File: src/rtl/rtdf_packet_builder_if.sv
// Stream-FIFO read port and Ethernet TX-FIFO write port seen by the packet builder.
// master is the builder side; slave is the FIFO side.
interface rtdf_packet_builder_if;
    logic [15:0] src_data;
    logic        src_empty;
    logic [8:0]  src_words_available;
    logic        src_rd_req;
    logic        tx_fifo_full;
    logic        tx_fifo_wr_req;
    logic [15:0] tx_fifo_wr_data;

    modport master (
        input  src_data, src_empty, src_words_available, tx_fifo_full,
        output src_rd_req, tx_fifo_wr_req, tx_fifo_wr_data
    );

    modport slave (
        output src_data, src_empty, src_words_available, tx_fifo_full,
        input  src_rd_req, tx_fifo_wr_req, tx_fifo_wr_data
    );
endinterface

File: src/rtl/rtdf_packet_builder.sv
// Builds fixed-payload Ethernet frames (length, MACs, EtherType, payload) one
// word per cycle from a show-ahead stream FIFO into the Ethernet TX FIFO.
module rtdf_packet_builder #(
    parameter int          PAYLOAD_WORDS = 256,
    parameter logic [47:0] DEST_MAC      = 48'hFFFF_FFFF_FFFF,
    parameter logic [47:0] SRC_MAC       = 48'h0000_0000_0000,
    parameter logic [15:0] ETHERTYPE     = 16'h88B5
) (
    input  logic                  clk_tx,
    input  logic                  reset,
    rtdf_packet_builder_if.master bus,
    output logic                  tx_start,
    output logic                  busy,
    output logic [8:0]            packet_count
);

    // Header states are consecutive so a header write simply steps to the next state.
    typedef enum logic [3:0] {
        ST_IDLE, ST_LENGTH, ST_DEST_0, ST_DEST_1, ST_DEST_2,
        ST_SOURCE_0, ST_SOURCE_1, ST_SOURCE_2, ST_ETHERTYPE, ST_DATA, ST_DONE
    } state_e;

    localparam logic [8:0]  START_LEVEL = 9'(PAYLOAD_WORDS);
    localparam logic [9:0]  LAST_WORD   = 10'(PAYLOAD_WORDS);
    localparam logic [15:0] LENGTH_WORD = {5'd0, 11'(14 + 2 * PAYLOAD_WORDS)};

    // The receive path expects the first wire byte in the low byte of each word.
    function automatic logic [15:0] wire_order(input logic [15:0] w);
        return {w[7:0], w[15:8]};
    endfunction

    state_e      state_q, state_d;
    logic [9:0]  pay_cnt_q, pay_cnt_d;
    logic [8:0]  pkt_cnt_q, pkt_cnt_d;
    logic        tx_start_q, tx_start_d;
    logic        wr_req, rd_req;
    logic [15:0] wr_data;

    always_comb begin
        // NOTE: every signal gets a default first so no path through the case can infer a latch.
        state_d    = state_q;
        pay_cnt_d  = pay_cnt_q;
        pkt_cnt_d  = pkt_cnt_q;
        tx_start_d = 1'b0;
        wr_req     = 1'b0;
        rd_req     = 1'b0;

        unique case (state_q)
            ST_IDLE: begin
                if (bus.src_words_available >= START_LEVEL) state_d = ST_LENGTH;
            end
            ST_LENGTH, ST_DEST_0, ST_DEST_1, ST_DEST_2,
            ST_SOURCE_0, ST_SOURCE_1, ST_SOURCE_2, ST_ETHERTYPE: begin
                wr_req = !bus.tx_fifo_full;
                if (wr_req) begin
                    state_d   = state_e'(state_q + 4'd1);
                    pay_cnt_d = '0;
                end
            end
            ST_DATA: begin
                wr_req = !bus.tx_fifo_full && !bus.src_empty;
                rd_req = wr_req;
                if (wr_req) begin
                    pay_cnt_d = pay_cnt_q + 10'd1;
                    if (pay_cnt_d == LAST_WORD) begin
                        state_d    = ST_DONE;
                        tx_start_d = 1'b1;
                        pkt_cnt_d  = pkt_cnt_q + 9'd1;
                    end
                end
            end
            ST_DONE: state_d = ST_IDLE;
            default: state_d = ST_IDLE;
        endcase
    end

    always_comb begin
        case (state_q)
            ST_LENGTH:    wr_data = LENGTH_WORD;
            ST_DEST_0:    wr_data = wire_order(DEST_MAC[47:32]);
            ST_DEST_1:    wr_data = wire_order(DEST_MAC[31:16]);
            ST_DEST_2:    wr_data = wire_order(DEST_MAC[15:0]);
            ST_SOURCE_0:  wr_data = wire_order(SRC_MAC[47:32]);
            ST_SOURCE_1:  wr_data = wire_order(SRC_MAC[31:16]);
            ST_SOURCE_2:  wr_data = wire_order(SRC_MAC[15:0]);
            ST_ETHERTYPE: wr_data = wire_order(ETHERTYPE);
            ST_DATA:      wr_data = bus.src_data;
            default:      wr_data = '0;
        endcase
    end

    // NOTE: state registers use non-blocking assignments so every flop samples pre-edge values.
    always_ff @(posedge clk_tx) begin
        if (reset) begin
            state_q    <= ST_IDLE;
            pay_cnt_q  <= '0;
            pkt_cnt_q  <= '0;
            tx_start_q <= 1'b0;
        end else begin
            state_q    <= state_d;
            pay_cnt_q  <= pay_cnt_d;
            pkt_cnt_q  <= pkt_cnt_d;
            tx_start_q <= tx_start_d;
        end
    end

    assign bus.tx_fifo_wr_req  = wr_req;
    assign bus.tx_fifo_wr_data = wr_data;
    assign bus.src_rd_req      = rd_req;
    assign tx_start            = tx_start_q;
    assign busy                = (state_q != ST_IDLE);
    assign packet_count        = pkt_cnt_q;

endmodule

File: src/flat_wrapper.sv
// flat-port wrapper written by rule: the top's interface ports become plain ports
module rtdf_packet_builder_flat 
#(
    parameter int          PAYLOAD_WORDS = 256,
    parameter logic [47:0] DEST_MAC      = 48'hFFFF_FFFF_FFFF,
    parameter logic [47:0] SRC_MAC       = 48'h0000_0000_0000,
    parameter logic [15:0] ETHERTYPE     = 16'h88B5
)
  (clk_tx, reset, tx_start, busy, packet_count, bus_src_data, bus_src_empty, bus_src_words_available, bus_tx_fifo_full, bus_src_rd_req, bus_tx_fifo_wr_req, bus_tx_fifo_wr_data);
  rtdf_packet_builder_if bus_i ();
  input  logic clk_tx;
  input  logic reset;
  output logic tx_start;
  output logic busy;
  output logic [8:0] packet_count;
  input wire logic [$bits(bus_i.src_data)-1:0] bus_src_data;
  input wire logic [$bits(bus_i.src_empty)-1:0] bus_src_empty;
  input wire logic [$bits(bus_i.src_words_available)-1:0] bus_src_words_available;
  input wire logic [$bits(bus_i.tx_fifo_full)-1:0] bus_tx_fifo_full;
  output wire logic [$bits(bus_i.src_rd_req)-1:0] bus_src_rd_req;
  output wire logic [$bits(bus_i.tx_fifo_wr_req)-1:0] bus_tx_fifo_wr_req;
  output wire logic [$bits(bus_i.tx_fifo_wr_data)-1:0] bus_tx_fifo_wr_data;
  assign bus_i.src_data = bus_src_data;
  assign bus_i.src_empty = bus_src_empty;
  assign bus_i.src_words_available = bus_src_words_available;
  assign bus_i.tx_fifo_full = bus_tx_fifo_full;
  assign bus_src_rd_req = bus_i.src_rd_req;
  assign bus_tx_fifo_wr_req = bus_i.tx_fifo_wr_req;
  assign bus_tx_fifo_wr_data = bus_i.tx_fifo_wr_data;
  rtdf_packet_builder #(.PAYLOAD_WORDS(PAYLOAD_WORDS), .DEST_MAC(DEST_MAC), .SRC_MAC(SRC_MAC), .ETHERTYPE(ETHERTYPE)) u_core (.clk_tx(clk_tx), .reset(reset), .bus(bus_i), .tx_start(tx_start), .busy(busy), .packet_count(packet_count));
endmodule
File: config.mk
export PLATFORM = asap7
export DESIGN_NAME = rtdf_packet_builder_flat
export DESIGN_NICKNAME = d
export VERILOG_FILES = /design/src/rtl/rtdf_packet_builder_if.sv /design/src/rtl/rtdf_packet_builder.sv /design/src/flat_wrapper.sv
export SDC_FILE = /design/constraint.sdc
export NUM_CORES = 1
export LEC_CHECK = 0
export ABC_AREA = 1
export ABC_CLOCK_PERIOD_IN_PS = 754
export BUFFER_PORTS_ARGS = -buffer_cell BUFx2_ASAP7_75t_R
export CORE_UTILIZATION = 40
export CORNER = WC
export CTS_BUF_LIST = BUFx8_ASAP7_75t_R BUFx16f_ASAP7_75t_R
export DETAILED_ROUTE_END_ITERATION = 7
export PLACE_DENSITY = 0.74
export SETUP_SLACK_MARGIN = 40.0
export SYNTH_ARGS = -nofsm -noshare
export SYNTH_HDL_FRONTEND = slang
export SYNTH_SLANG_ARGS = --single-unit
File: constraint.sdc
# times in ps, capacitances in fF
create_clock -name clk_tx -period 754 [get_ports clk_tx]
set_input_delay 150.8 -clock clk_tx [delete_from_list [all_inputs] [get_ports clk_tx]]
set_output_delay 150.8 -clock clk_tx [all_outputs]
set_load 1 [all_outputs]
==> flow_metrics.tcl, run 1 <==
set metrics [dict create \
    status "finished clean" \
    top_layer "M5" \
    nNetsFinal 313 \
    fin_util 0.477 \
    end_kind "output port" \
    ys_async_sr_fraction 0 \
    clk_pin_slew_ps 25 \
    htree_levels 1 \
    synth_warnings 1 \
    swShare 0.386 \
    initial_core_util 0.409 \
    cts-buffers-inserted 3 \
    dp_cells 341 \
    worstPathMaxFanout 17 \
    hp-class "register to register" \
    cts-resized-gates 0 \
    endpoint "bus_tx_fifo_wr_req" \
    grt_pass1_vias 1953 \
    die_area_um2 111 \
    cp_cell_sequence "INVx5, AND3x4, NAND2x2, INVx6, NAND2x2, NAND2x2, BUFx2" \
    max_freq_ghz 1.53 \
    die_h_um 10.5 \
    p_leak_nw 418 \
    drtAntennaViolNets 0 \
    drv_cap 0 \
    postCtsSetupBuffers 0 \
    fin_skew_ps 2.44 \
    syn_area_per_cell_um2 0.122 \
    grt_max_degree 23 \
    rows 31 \
    maxSlewViolCount 0 \
    finalSetupTns_ps 0 \
    power_density_nw_per_um2 3650 \
    power_uw 123 \
    post-synth-top-area-fraction 0.241 \
    die_w_um 10.5 \
    cts_tree "done" \
    cp-start-kind "register" \
    grt_usage 0.0576 \
    cpPeakStageDelay_ps 131 \
    cts.hold.buffers_added 0 \
    p_clk_frac 0.192 \
    cp.required_ps 603 \
    cts_buffer_depth 2 \
    first_pass_iters 2 \
    tightest_slew_ps 199 \
    hpwl_um 402 \
    grt_pass1_wl_um 860 \
    irDropWorstVdd_mv 1.10 \
    hold_violations 0 \
    power_frac_comb 0.526 \
    setup_viol 0 \
    gr-total-overflow 0 \
    dr_wl_m3_um 226 \
    seq_power_share 0.282 \
    vias_per_cell 5.98 \
    synth_commonest_cells "29 x AOI21x1, 29 x INVx1, 25 x AO21x1, 25 x NOR2x1, 24 x DFFHQNx1" \
    yosysSeqAreaShare 0.241 \
    drive_above_1_share 0.304 \
    finalNonFillerCells 345 \
    period_minus_slack_ps 652 \
    slowest_stage "DFFHQNx1" \
    drc_errors 0 \
    reg2reg_to "u_core.pay_cnt_q[0]" \
    ff2ff_setup_slack_ps 220 \
    synth-seq-cells 24 \
    relSlewSlack 0.378 \
    root_buffer "BUFx8" \
    wl_m2_um 218 \
    ioPinCount 58 \
    n_antenna_cell 0 \
    fin_crit_sh 0.865 \
    clock_latency_ps 65 \
    netlist_area_um2 29.0 \
    vias 2063 \
    critPathLaunch "u_core.state_q[3]" \
    hold_slack_ps 107 \
    port_buffers 49 \
    rsz0062_at_grt "false" \
    synth_area_leaders "DFFHQNx1 24%, AOI21x1 12%, NAND3x1 9.9%, AO21x1 7.5%, NOR2x1 7.5%" \
    core_area_um2 71.0 \
    r2r_cells 8 \
    crit_arrival_ps 501 \
    synthFlopType "DFFHQNx1" \
    cts.sinks 24 \
    ys_types 28 \
    r2r_start "u_core.state_q[3]" \
    m4_length_um 57 \
    drt_iter0_drc 25 \
    synth_fp_nets 267 \
    wl_um 508 \
    avgRoutedWirePerCell_um 1.47 \
    p_int_uw 75.3 \
    setup.worst_path.class "register to output port" \
    crit_top_cell "NAND2x2" \
    p_switching_uw 47.7 \
    place_congestion 0.523 \
    netlist_instances 238 \
    syn_to_final_growth_pct 16.5 \
    synth_area_leader_cell "DFFHQNx1" \
]
-- how the worst min path moves through the flow --
stage | slack [ps] | endpoint | cells past startpoint | start
after floorplan | 105 | u_core.pay_cnt_q[8] | 3 | u_core.pay_cnt_q[8]
final | 107 | u_core.packet_count[5] | 3 | u_core.packet_count[5]
after CTS | 108 | u_core.packet_count[5] | 3 | u_core.packet_count[5]
after global routing | 114 | u_core.packet_count[5] | 3 | u_core.packet_count[5]
after global placement | 106 | u_core.packet_count[5] | 3 | u_core.packet_count[5]
after detailed placement | 107 | u_core.packet_count[5] | 3 | u_core.packet_count[5]
-- power by group through the flow --
| stage | logic (mW) | clock network [mW] | registers (mW) |
|---|---|---|---|
| 4_1_cts | 0.0656 | 0.0238 | 0.0348 |
| 2_1_floorplan | 0.0499 | 0 | 0.0340 |
| 3_5_place_dp | 0.0656 | 0 | 0.0359 |
| 5_1_grt | 0.0683 | 0.0246 | 0.0350 |
| 3_3_place_gp | 0.0648 | 0 | 0.0359 |
| 6_report | 0.0649 | 0.0236 | 0.0348 |
-- stage by stage --
stage / worst slack, ps / area [um2]
final: 102 / 33.8
after global routing: 82.6 / 33.8
after CTS: 100 / 33.8
after detailed placement: 175 / 33.1
after global placement: 176 / 33.1
after floorplan: 258 / 29.0
-- flip-flops by register name (all words and copies together) (netlist names) --
register and count:
u_core.packet_count 9, u_core.state_q 4, u_core.pay_cnt_q 10, u_core.tx_start 1
-- logic make-up after synthesis --
| group | count (synthesis) | synth area share |
|---|---|---|
| AO/OA/AOI/OAI | 72 | 0.263 |
| XOR/XNOR | 9 | 0.0497 |
| buffers and inverters | 44 | 0.107 |
| flip-flops | 24 | 0.241 |
| AND/OR/NAND/NOR | 89 | 0.339 |
-- cells in the final DEF (no fill, tap or decap) --
cell type	synthesis	routed
AND3x4	1	1
AND2x2	5	5
OR3x1	2	2
BUFx8	0	4
INVx2	3	3
INVx1	29	29
NAND2x2	6	6
BUFx2	3	51
DFFHQNx1	24	24
OR2x2	1	1
XOR2x2	8	8
INVx5	1	1
INVx6	1	1
NOR2x1	25	25
AOI21x1	29	29
AND3x1	3	3
NAND2x1	22	22
AO21x1	25	25
XNOR2x2	1	1
OAI21x1	16	16
NOR3x1	2	2
NAND3x1	18	18
OA21x2	2	2
AND4x1	2	2
NOR2x2	2	2
-- cell type report --
cell class	instances	area, um2
fill	390	37.1
multi-input combinational	170	18.9
sequential	24	7.00
timing repair buffer	51	3.72
tap	62	1.81
inverter	34	1.66
clock buffer	4	0.700
-- layer usage --
layer,GRT usage,vias up
M1,-,861
M6,0,0
M4,0.0180,10
M2,0.144,1103
M3,0.106,89
M7,0,-
M5,0.0111,0
-- worst max-delay path, delay by kind of cell (launching register included) --
kind	cells	cell delay [ps]
buffers and inverters	3	115
flip-flops	1	131
AND/OR/NAND/NOR	4	185
Power figures use the tool's default switching activity.
==> run 2: changes to the inputs <==
--- a/config.mk
+++ b/config.mk
@@ -10,2 +10,3 @@
 export BUFFER_PORTS_ARGS = -buffer_cell BUFx2_ASAP7_75t_R
+export CORE_MARGIN = 2.5
 export CORE_UTILIZATION = 40
==> constraint.sdc (replaced) <==
# times in ps, capacitances in fF
create_clock -name clk_tx -period 754 [get_ports clk_tx]
set_input_delay 113.1 -clock clk_tx [delete_from_list [all_inputs] [get_ports clk_tx]]
set_output_delay 113.1 -clock clk_tx [all_outputs]
set_load 1 [all_outputs]
==> run 2 against run 1 <==
First-iteration DRC count is 100% higher. Cell area fell by 0.47%. Combinational power is 0.8% higher. Critical path depth did not move.
==> flow_metrics.tcl, run 2 (synthesis results as in run 1) <==
set metrics [dict create \
    pre_cts_ws_ps 188 \
    gr-total-overflow 0 \
    grt_pass1_wl_um 922 \
    power_frac_comb 0.539 \
    die_area_um2 183 \
    setup_viol 0 \
    end_kind "output port" \
    first_pass_iters 3 \
    fin_skew_ps 2.88 \
    core_area_um2 68.7 \
    drc_errors 0 \
    final_cell_mix "51 x BUFx2, 29 x INVx1, 29 x AOI21x1" \
    r2r_cells 8 \
    initial_core_util 0.423 \
    min_to "u_core.packet_count[5]" \
    vias_per_cell 5.88 \
    cp-start-kind "register" \
    p_int_uw 72.2 \
    r2r_start "u_core.state_q[3]" \
    final_common_cell "BUFx2" \
    drv_cap 0 \
    min_from "u_core.packet_count[5]" \
    status "finished clean" \
    critPathBufInv 3 \
    wl_m2_um 234 \
    grt_max_degree 23 \
    cpPeakStageDelay_ps 133 \
    largest-register "u_core.pay_cnt_q" \
    cts.hold.buffers_added 0 \
    cts-resized-gates 0 \
    p_switching_uw 48.5 \
    cp.required_ps 641 \
    p_leak_nw 416 \
    p_clk_frac 0.174 \
    die_h_um 13.5 \
    die_w_um 13.5 \
    drtAntennaViolNets 0 \
    grt_usage 0.0384 \
    fin_ws_ps 118 \
    cts_buffer_depth 2 \
    ioPinCount 58 \
    vias 2017 \
    postCtsSetupBuffers 0 \
    ff2ff_setup_slack_ps 213 \
    maxSlewViolCount 0 \
    nNetsFinal 313 \
    syn_to_final_growth_pct 15.9 \
    crit_top_cell "NAND2x2" \
    fin_crit_sh 0.844 \
    relSlewSlack 0.398 \
    clock_latency_ps 66 \
    hp-class "register to register" \
    wl_um 572 \
    irDropWorstVdd_mv 1.12 \
    drt_iter0_drc 51 \
    period_minus_slack_ps 636 \
    clk_pin_slew_ps 27 \
    max_freq_ghz 1.57 \
    largest_reg_flops 10 \
    port_buffers 49 \
    rsz0062_at_grt "false" \
    place_congestion 0.519 \
    setup.worst_path.class "register to output port" \
    slowest_stage "DFFHQNx1" \
    cp.depth 7 \
    reg2reg_to "u_core.packet_count[2]" \
    seq_power_share 0.287 \
    root_buffer "BUFx8" \
    worstPathMaxFanout 17 \
    cts-buffers-inserted 3 \
    power_density_nw_per_um2 3600 \
    cp_cell_sequence "INVx5, AND3x4, NAND2x2, INVx6, NAND2x2, NAND2x2, BUFx2" \
    hpwl_um 476 \
    m4_length_um 95 \
    rows 30 \
    cts.sinks 24 \
    path_delay_family "simple AND/OR/NAND/NOR gates" \
    grt_pass1_vias 1942 \
    finalSetupTns_ps 0 \
    drive_above_1_share 0.304 \
    avgRoutedWirePerCell_um 1.67 \
    crit_arrival_ps 523 \
    htree_levels 1 \
    dr_wl_m3_um 228 \
    tightest_slew_ps 193 \
    cts_tree "done" \
    hold_depth 3 \
    hold_violations 0 \
    swShare 0.400 \
    n_antenna_cell 0 \
]
-- run 2: how the worst max path moves through the flow --
stage,slack [ps],end,from
after CTS,113,bus_tx_fifo_wr_req,u_core.state_q[3]
after global routing,93,bus_tx_fifo_wr_req,u_core.state_q[3]
after floorplan,296,bus_tx_fifo_wr_req,u_core.state_q[3]
after detailed placement,188,bus_tx_fifo_wr_req,u_core.state_q[3]
final,118,bus_tx_fifo_wr_req,u_core.state_q[3]
after global placement,187,bus_tx_fifo_wr_req,u_core.state_q[3]
-- run 2: power by group through the flow --
stage               logic (mW)  registers (mW)  clock network [mW]
finish                  0.0654          0.0348              0.0210
global route            0.0694          0.0349              0.0221
CTS                     0.0666          0.0348              0.0213
detailed placement      0.0665          0.0359                   0
global placement        0.0660          0.0359                   0
floorplan               0.0499          0.0340                   0
-- run 2: area by class of cell --
cell class | count | area (um2)
Timing Repair Buffer | 51 | 3.72
Tap cell | 60 | 1.75
Sequential cell | 24 | 7.00
Multi-Input combinational cell | 170 | 18.9
Clock buffer | 3 | 0.525
Fill cell | 377 | 35.0
Inverter | 34 | 1.66
Clock inverter | 1 | 0.0729
-- run 2: tightest hold or removal path, stage by stage (launching register included) --
cell	delay (ps)
DFFHQNx1	73
INVx1	23
AOI21x1	17
NOR2x1	16
-- run 2: metrics by stage --
step	power [mW]	hold WS, ps	area [um2]	utilization	instances
after floorplan	0.0839	105	29.0	-	238
after global placement	0.102	106	33.1	0.482	339
after detailed placement	0.102	107	33.1	0.482	339
after CTS	0.123	108	33.7	0.490	343
after global routing	0.126	112	33.7	0.490	343
final	0.121	107	33.7	0.490	343
-- run 2: layer usage --
metal	GRT usage	vias up	part of all wire
M7	0	-	0
M6	0	0	0
M5	0.0107	0	0.023
M4	0.0267	10	0.17
M3	0.0646	94	0.40
M2	0.0868	1052	0.41
M1	-	861	-
